===== src/rtl/minisys_div_pkg.sv =====
// rtl/minisys_div_pkg.sv - shared widths, state encoding and sign helper for the EX-stage divider
package minisys_div_pkg;

    localparam int DIV_WIDTH = 32;
    localparam int DIV_CNT_W = 6;

    localparam logic [DIV_WIDTH-1:0] DIV_ZERO_QUOT = 32'hFFFF_FFFF;

    typedef enum logic [1:0] {
        IDLE = 2'd0,
        CALC = 2'd1,
        FIX  = 2'd2
    } div_state_t;

    function automatic logic [DIV_WIDTH-1:0] neg_if(
        input logic [DIV_WIDTH-1:0] x,
        input logic                 c
    );
        return c ? (~x + 1'b1) : x;
    endfunction

endpackage


===== src/rtl/div_restoring_step.sv =====
// rtl/div_restoring_step.sv - one restoring-division iteration on {rem, quo} against the divisor magnitude
module div_restoring_step
    import minisys_div_pkg::*;
(
    input  logic [DIV_WIDTH-1:0] rem_in,
    input  logic [DIV_WIDTH-1:0] quo_in,
    input  logic [DIV_WIDTH-1:0] dvsr,
    output logic [DIV_WIDTH-1:0] rem_out,
    output logic [DIV_WIDTH-1:0] quo_out
);

    logic [DIV_WIDTH:0]   rem_sh;
    logic [DIV_WIDTH-1:0] diff;
    logic                 take;

    // rem < dvsr on entry, so the shifted value needs one extra bit but the difference never does
    assign rem_sh  = {rem_in, quo_in[DIV_WIDTH-1]};
    assign take    = (rem_sh >= {1'b0, dvsr});
    assign diff    = rem_sh[DIV_WIDTH-1:0] - dvsr;
    assign rem_out = take ? diff : rem_sh[DIV_WIDTH-1:0];
    assign quo_out = {quo_in[DIV_WIDTH-2:0], take};

endmodule


===== src/rtl/ex_divider.sv =====
// rtl/ex_divider.sv - iterative div/divu unit for the EX stage; optional DIV_ZERO_FASTPATH_EN
module ex_divider
    import minisys_div_pkg::*;
(
    input  logic                 clock,
    input  logic                 reset,
    input  logic                 flush,
    input  logic                 start,
    input  logic                 sign,
    input  logic [DIV_WIDTH-1:0] dividend,
    input  logic [DIV_WIDTH-1:0] divisor,
    output logic                 busy,
    output logic                 done,
    output logic [DIV_WIDTH-1:0] quotient,
    output logic [DIV_WIDTH-1:0] remainder,
    output logic                 Divide_zero
);

    localparam logic [DIV_CNT_W-1:0] LAST_ITER = DIV_CNT_W'(DIV_WIDTH - 1);

    div_state_t           state;
    div_state_t           state_next;
    logic [DIV_CNT_W-1:0] cnt;
    logic [DIV_WIDTH-1:0] rem;
    logic [DIV_WIDTH-1:0] quo;
    logic [DIV_WIDTH-1:0] dvsr_mag;
    logic [DIV_WIDTH-1:0] rem_step;
    logic [DIV_WIDTH-1:0] quo_step;
    logic                 neg_dd;
    logic                 neg_dv;
    logic                 zero_q;
    logic                 zero_in;
    logic                 done_q;

    assign zero_in = (divisor == '0);
    assign busy    = start | (state != IDLE);
    assign done    = done_q;

    div_restoring_step u_step (
        .rem_in  (rem),
        .quo_in  (quo),
        .dvsr    (dvsr_mag),
        .rem_out (rem_step),
        .quo_out (quo_step)
    );

    always_ff @(posedge clock) begin
        if (reset) begin
            state <= IDLE;
        end else begin
            state <= state_next;
        end
    end

    always_comb begin
        state_next = state;
        case (state)
            IDLE: begin
                if (start) begin
`ifdef DIV_ZERO_FASTPATH_EN
                    state_next = zero_in ? IDLE : CALC;
`else
                    state_next = CALC;
`endif
                end
            end
            CALC: begin
                if (cnt == LAST_ITER) begin
                    state_next = FIX;
                end
            end
            FIX:     state_next = IDLE;
            default: state_next = IDLE;
        endcase
        if (flush) begin
            state_next = IDLE;
        end
    end

    always_ff @(posedge clock) begin
        if (reset) begin
            quotient    <= '0;
            remainder   <= '0;
            Divide_zero <= 1'b0;
            done_q      <= 1'b0;
            cnt         <= '0;
            rem         <= '0;
            quo         <= '0;
            dvsr_mag    <= '0;
            neg_dd      <= 1'b0;
            neg_dv      <= 1'b0;
            zero_q      <= 1'b0;
        end else begin
            done_q <= 1'b0;
            if (!flush) begin
                case (state)
                    IDLE: begin
                        if (start) begin
                            quo      <= neg_if(dividend, sign & dividend[DIV_WIDTH-1]);
                            dvsr_mag <= neg_if(divisor, sign & divisor[DIV_WIDTH-1]);
                            neg_dd   <= sign & dividend[DIV_WIDTH-1];
                            neg_dv   <= sign & divisor[DIV_WIDTH-1];
                            zero_q   <= zero_in;
                            rem      <= '0;
                            cnt      <= '0;
`ifdef DIV_ZERO_FASTPATH_EN
                            if (zero_in) begin
                                quotient    <= DIV_ZERO_QUOT;
                                remainder   <= dividend;
                                Divide_zero <= 1'b1;
                                done_q      <= 1'b1;
                            end
`endif
                        end
                    end
                    CALC: begin
                        rem <= rem_step;
                        quo <= quo_step;
                        cnt <= cnt + 1'b1;
                    end
                    FIX: begin
                        // with a zero divisor rem ends as |dividend|, so the normal fix-up restores the raw dividend
                        quotient    <= zero_q ? DIV_ZERO_QUOT : neg_if(quo, neg_dd ^ neg_dv);
                        remainder   <= neg_if(rem, neg_dd);
                        Divide_zero <= zero_q;
                        done_q      <= 1'b1;
                    end
                    default: ;
                endcase
            end
        end
    end

endmodule


===== config.mk =====
export PLATFORM = asap7
export DESIGN_NAME = ex_divider
export DESIGN_NICKNAME = d
export VERILOG_FILES = /design/src/rtl/minisys_div_pkg.sv /design/src/rtl/div_restoring_step.sv /design/src/rtl/ex_divider.sv
export SDC_FILE = /design/constraint.sdc
export NUM_CORES = 1
export LEC_CHECK = 0
export BUFFER_PORTS_ARGS = -buffer_cell BUFx2_ASAP7_75t_R
export CAP_MARGIN = 20
export CORE_ASPECT_RATIO = 1.5
export CORE_MARGIN = 1
export CORE_UTILIZATION = 49
export CORNER = TC
export CTS_BUF_LIST = BUFx2_ASAP7_75t_R
export CTS_CLUSTER_DIAMETER = 15
export DETAILED_ROUTE_END_ITERATION = 7
export PLACE_DENSITY_LB_ADDON = 0.12
export SLEW_MARGIN = 20
export SYNTH_ARGS = -nofsm -noshare
export SYNTH_HDL_FRONTEND = slang
export SYNTH_SLANG_ARGS = --single-unit

===== constraint.sdc =====
# times in ps, capacitances in fF
create_clock -name clock -period 780 [get_ports clock]
set_input_delay 156 -clock clock [delete_from_list [all_inputs] [get_ports clock]]
set_output_delay 156 -clock clock [all_outputs]
set_load 1 [all_outputs]

==> results by group <==
STA
  – Fmax: 1760 MHz
  – Min Tclk post-route: approximately 570 ps
  – Unrepaired setup endpoints after global routing: no
  – Min Hold Slack: around 56 ps
  – Final Setup Violations: 0
  – Hold violation count in the final report: 0
  – Setup TNS: 0 ps
  – Max Clock Skew: 8.82 ps
  – Fin worst setup slack: around 210 ps
  – Max-slew violations: 0
  – Worst slew pin tran: 224 ps
  – Slew HR: 30.1%
  – Final Cycle Share: 72.8%

Clock network
  – CTS H-tree depth: 4
  – Clock-pin slew on the worst setup and hold paths: 50 ps
  – Clock root cell: BUFx2
  – Hold buffers post-CTS: 0
  – Clock Latency Late Sink: between 90 and 100 ps
  – Total clock sinks: 173
  – Post-cts gate resize count: 0
  – Setup Buffers After CTS: 0
  – CTS buffer count: 17
  – TritonCTS clock tree: built
  – Max Root-Sink Buffers: 2

Finish
  – # fillers: roughly 2k
  – Seq. cell area: ~50 um2
  – P&R area growth vs syn: 6.78%
  – Area of the multi-input gates: 117 um2
  – N_diodes: 0
  – Number of non-filler instances in the completed layout: 1,714
  – Fraction of layout cells with a size suffix above 1: a little over two fifths
  – Final core utilization: 53.1%
  – Layout net count: between 1.5k and 2k

Power and ir drop
  – Sequential power share: slightly below 50%
  – Switching portion of total power: between 30% and 40%
  – VDD IR-drop max: 1100 uV
  – Logic pwr share: 28.1%
  – Clock share of power: 23.7%
  – Leak pwr: between 0.15 and 0.2 uW
  – Pint: 397 uW
  – PD cells: 3070 nW/um2
  – Net Switching: slightly below 200 uW

Synthesis
  – Gate Count Post-Synth: 1,462
  – Syn_nets: 1,532
  – Async set-reset flop share out of synthesis: 0%
  – #FFs+latches synth: 173
  – Synth warn: 1
  – Mean Syn Cell Area: 0.124 um2
  – Post-synthesis cell area: 181 um2
  – Post-synthesis cell type count: 34
  – Sequential share of the synthesized area: 27.9%
  – Top FF cell, synth: DFFHQNx1

Placed design
  – Setup slack at placement: about 120 ps
  – Inst Count DP: 1,680
  – Post-DP HPWL: 3.35 mm
  – GP Congestion: about 0.6
  – Port bufs: 135

Floorplanning
  – Core Region: 364 um2
  – Initial Utilization: 49.8%
  – Row Count: 86
  – Die Wd: 17.7 um
  – Die ar.: 452 um2
  – I/O pin cnt: 136
  – Die height: 25.5 um

Worst setup path
  – Largest fanout on the critical path: 7
  – Flop-to-flop setup slack: 281 ps
  – Crit start category: primary input
  – Critical Path RT: 871 ps
  – Crit end category: flop
  – WP data arrival: between 600 and 700 ps
  – Setup Crit Path Kind: primary input to flop

Route
  – ANT nets after route: 0
  – Initial DRC count: 356
  – Detailed Route WL: 4.39 mm
  – Top Metal Used: M5
  – Drt first pass iters: 4
  – WL per Instance: 2.56 um
  – M2 wire length: 1.36 mm
  – M4 wire length: approximately 220 um
  – Via count: 13.1k
  – Routed wl M3: 2.69 mm
  – Residual DRC: 0
  – DR vias/cell: about 7.6

Job
  – Max-cap viol count: 0

Global route
  – Grt total ovfl: 0
  – Largest net degree at the start of global routing: 68
  – Total GRT Usage: 11.7%
  – Vias in the first global route: roughly 13k
  – Global-route wire length before repair: between 6 and 7 mm

Status
  – Status: completed

Min path
  – Hold Path Class: flop to flop
-- critical path, cell delays in order --
cell and delay [ps]:
BUFx2 19, OR5x1 59, OR4x1 61, OR4x1 52, OR3x1 42, OR5x1 63
OR5x1 62, OR4x1 51, NAND2x1 20, XNOR2x2 39, OA211x2 30
-- cell usage after synthesis (4+ instances only) --
cell type	n	share of area (%)
AOI211x1	18	1.7
NAND2x1	92	4.4
AO221x1	36	2.9
INVx1	157	3.8
BUFx2	98	3.9
MAJx2	13	0.94
XNOR2x2	143	13
OR2x2	17	0.82
AO21x1	129	6.2
AND3x1	49	2.4
AND2x2	102	4.9
NOR2x1	21	1.0
OA21x2	60	3.4
XOR2x2	39	3.5
OR3x1	61	2.9
AOI21x1	25	1.6
DFFHQNx1	173	28
OA211x2	101	6.5
AND4x1	12	0.68
OR5x1	7	0.45
AND5x1	5	0.32
OAI21x1	29	1.9
AO32x1	22	1.4
NAND3x1	4	0.35
OR4x1	33	1.9
-- final timing paths --
path / startpoint / end / cells past startpoint
min reg2reg: cnt[5] / state[1] / 1
min: cnt[5] / state[1] / 1
max: divisor[3] / dvsr_mag[30] / 11
max reg2reg: rem[0] / remainder[31] / 10
-- area by class of cell --
cell class	count	share of cell area, %
inverters	157	3.56
repair buffers	146	5.74
flip-flops and latches	173	26.1
multi-input cells	1034	60.3
well taps	172	2.60
clock inverters	14	1.03
clock buffers	18	0.679
-- routing by layer --
layer  track usage [%]  up-vias
M7                   0        -
M5                2.84        0
M1                   -     5219
M6                   0        0
M4                2.07      118
M3                30.2      526
M2                20.2     7229
-- sequential cells by signal (all words and copies together), names as in the netlist --
| register | count |
|---|---|
| state | 2 |
| neg_dv | 1 |
| remainder | 32 |
| cnt | 6 |
| quotient | 32 |
| zero_q | 1 |
| neg_dd | 1 |
| rem | 32 |
| Divide_zero | 1 |
| quo | 32 |
| done | 1 |
| dvsr_mag | 32 |
-- stage by stage --
| step | area, um2 | total power (uW) |
|---|---|---|
| 2_1_floorplan | 181 | 440 |
| 3_3_place_gp | 189 | 464 |
| 3_5_place_dp | 190 | 465 |
| 4_1_cts | 193 | 595 |
| 5_1_grt | 193 | 611 |
| 6_report | 193 | 594 |
-- layout by cell type, fill, tap and decap left out, types with 17 or more instances in the layout --
cell type  netlist  final
OA21x2          60     60
XOR2x2          39     39
OR4x1           33     33
AOI211x1        18     18
AO221x1         36     36
OR3x1           61     61
AOI21x1         25     25
AO32x1          22     22
AO21x1         129    129
AND3x1          49     49
XNOR2x2        143    143
NOR2x1          21     21
BUFx2           98    153
OR2x2           17     17
INVx1          157    156
NAND2x1         92     92
OA211x2        101    101
AND2x2         102    102
OAI21x1         29     29
DFFHQNx1       173    173
-- power groups by stage --
stage,Clock [uW],Sequential (uW),Combinational [uW]
6_report,141,287,167
5_1_grt,150,288,173
4_1_cts,142,287,166
3_5_place_dp,0,299,166
3_3_place_gp,0,299,165
2_1_floorplan,0,293,147
-- cell families (layout without fill, tap and decap cells) --
group                      Yosys count  after routing  share of synthesized area, %
xor gates and xnor gates           182            182                          16.1
AOI/OAI and AO/OA                  434            434                          26.9
and+or+nand+nor                    404            404                          20.3
buffers and inverters              255            335                          7.74
adders and majority gates           14             14                          1.06
DFF                                173            173                          27.9
Power figures use the tool's default switching activity.
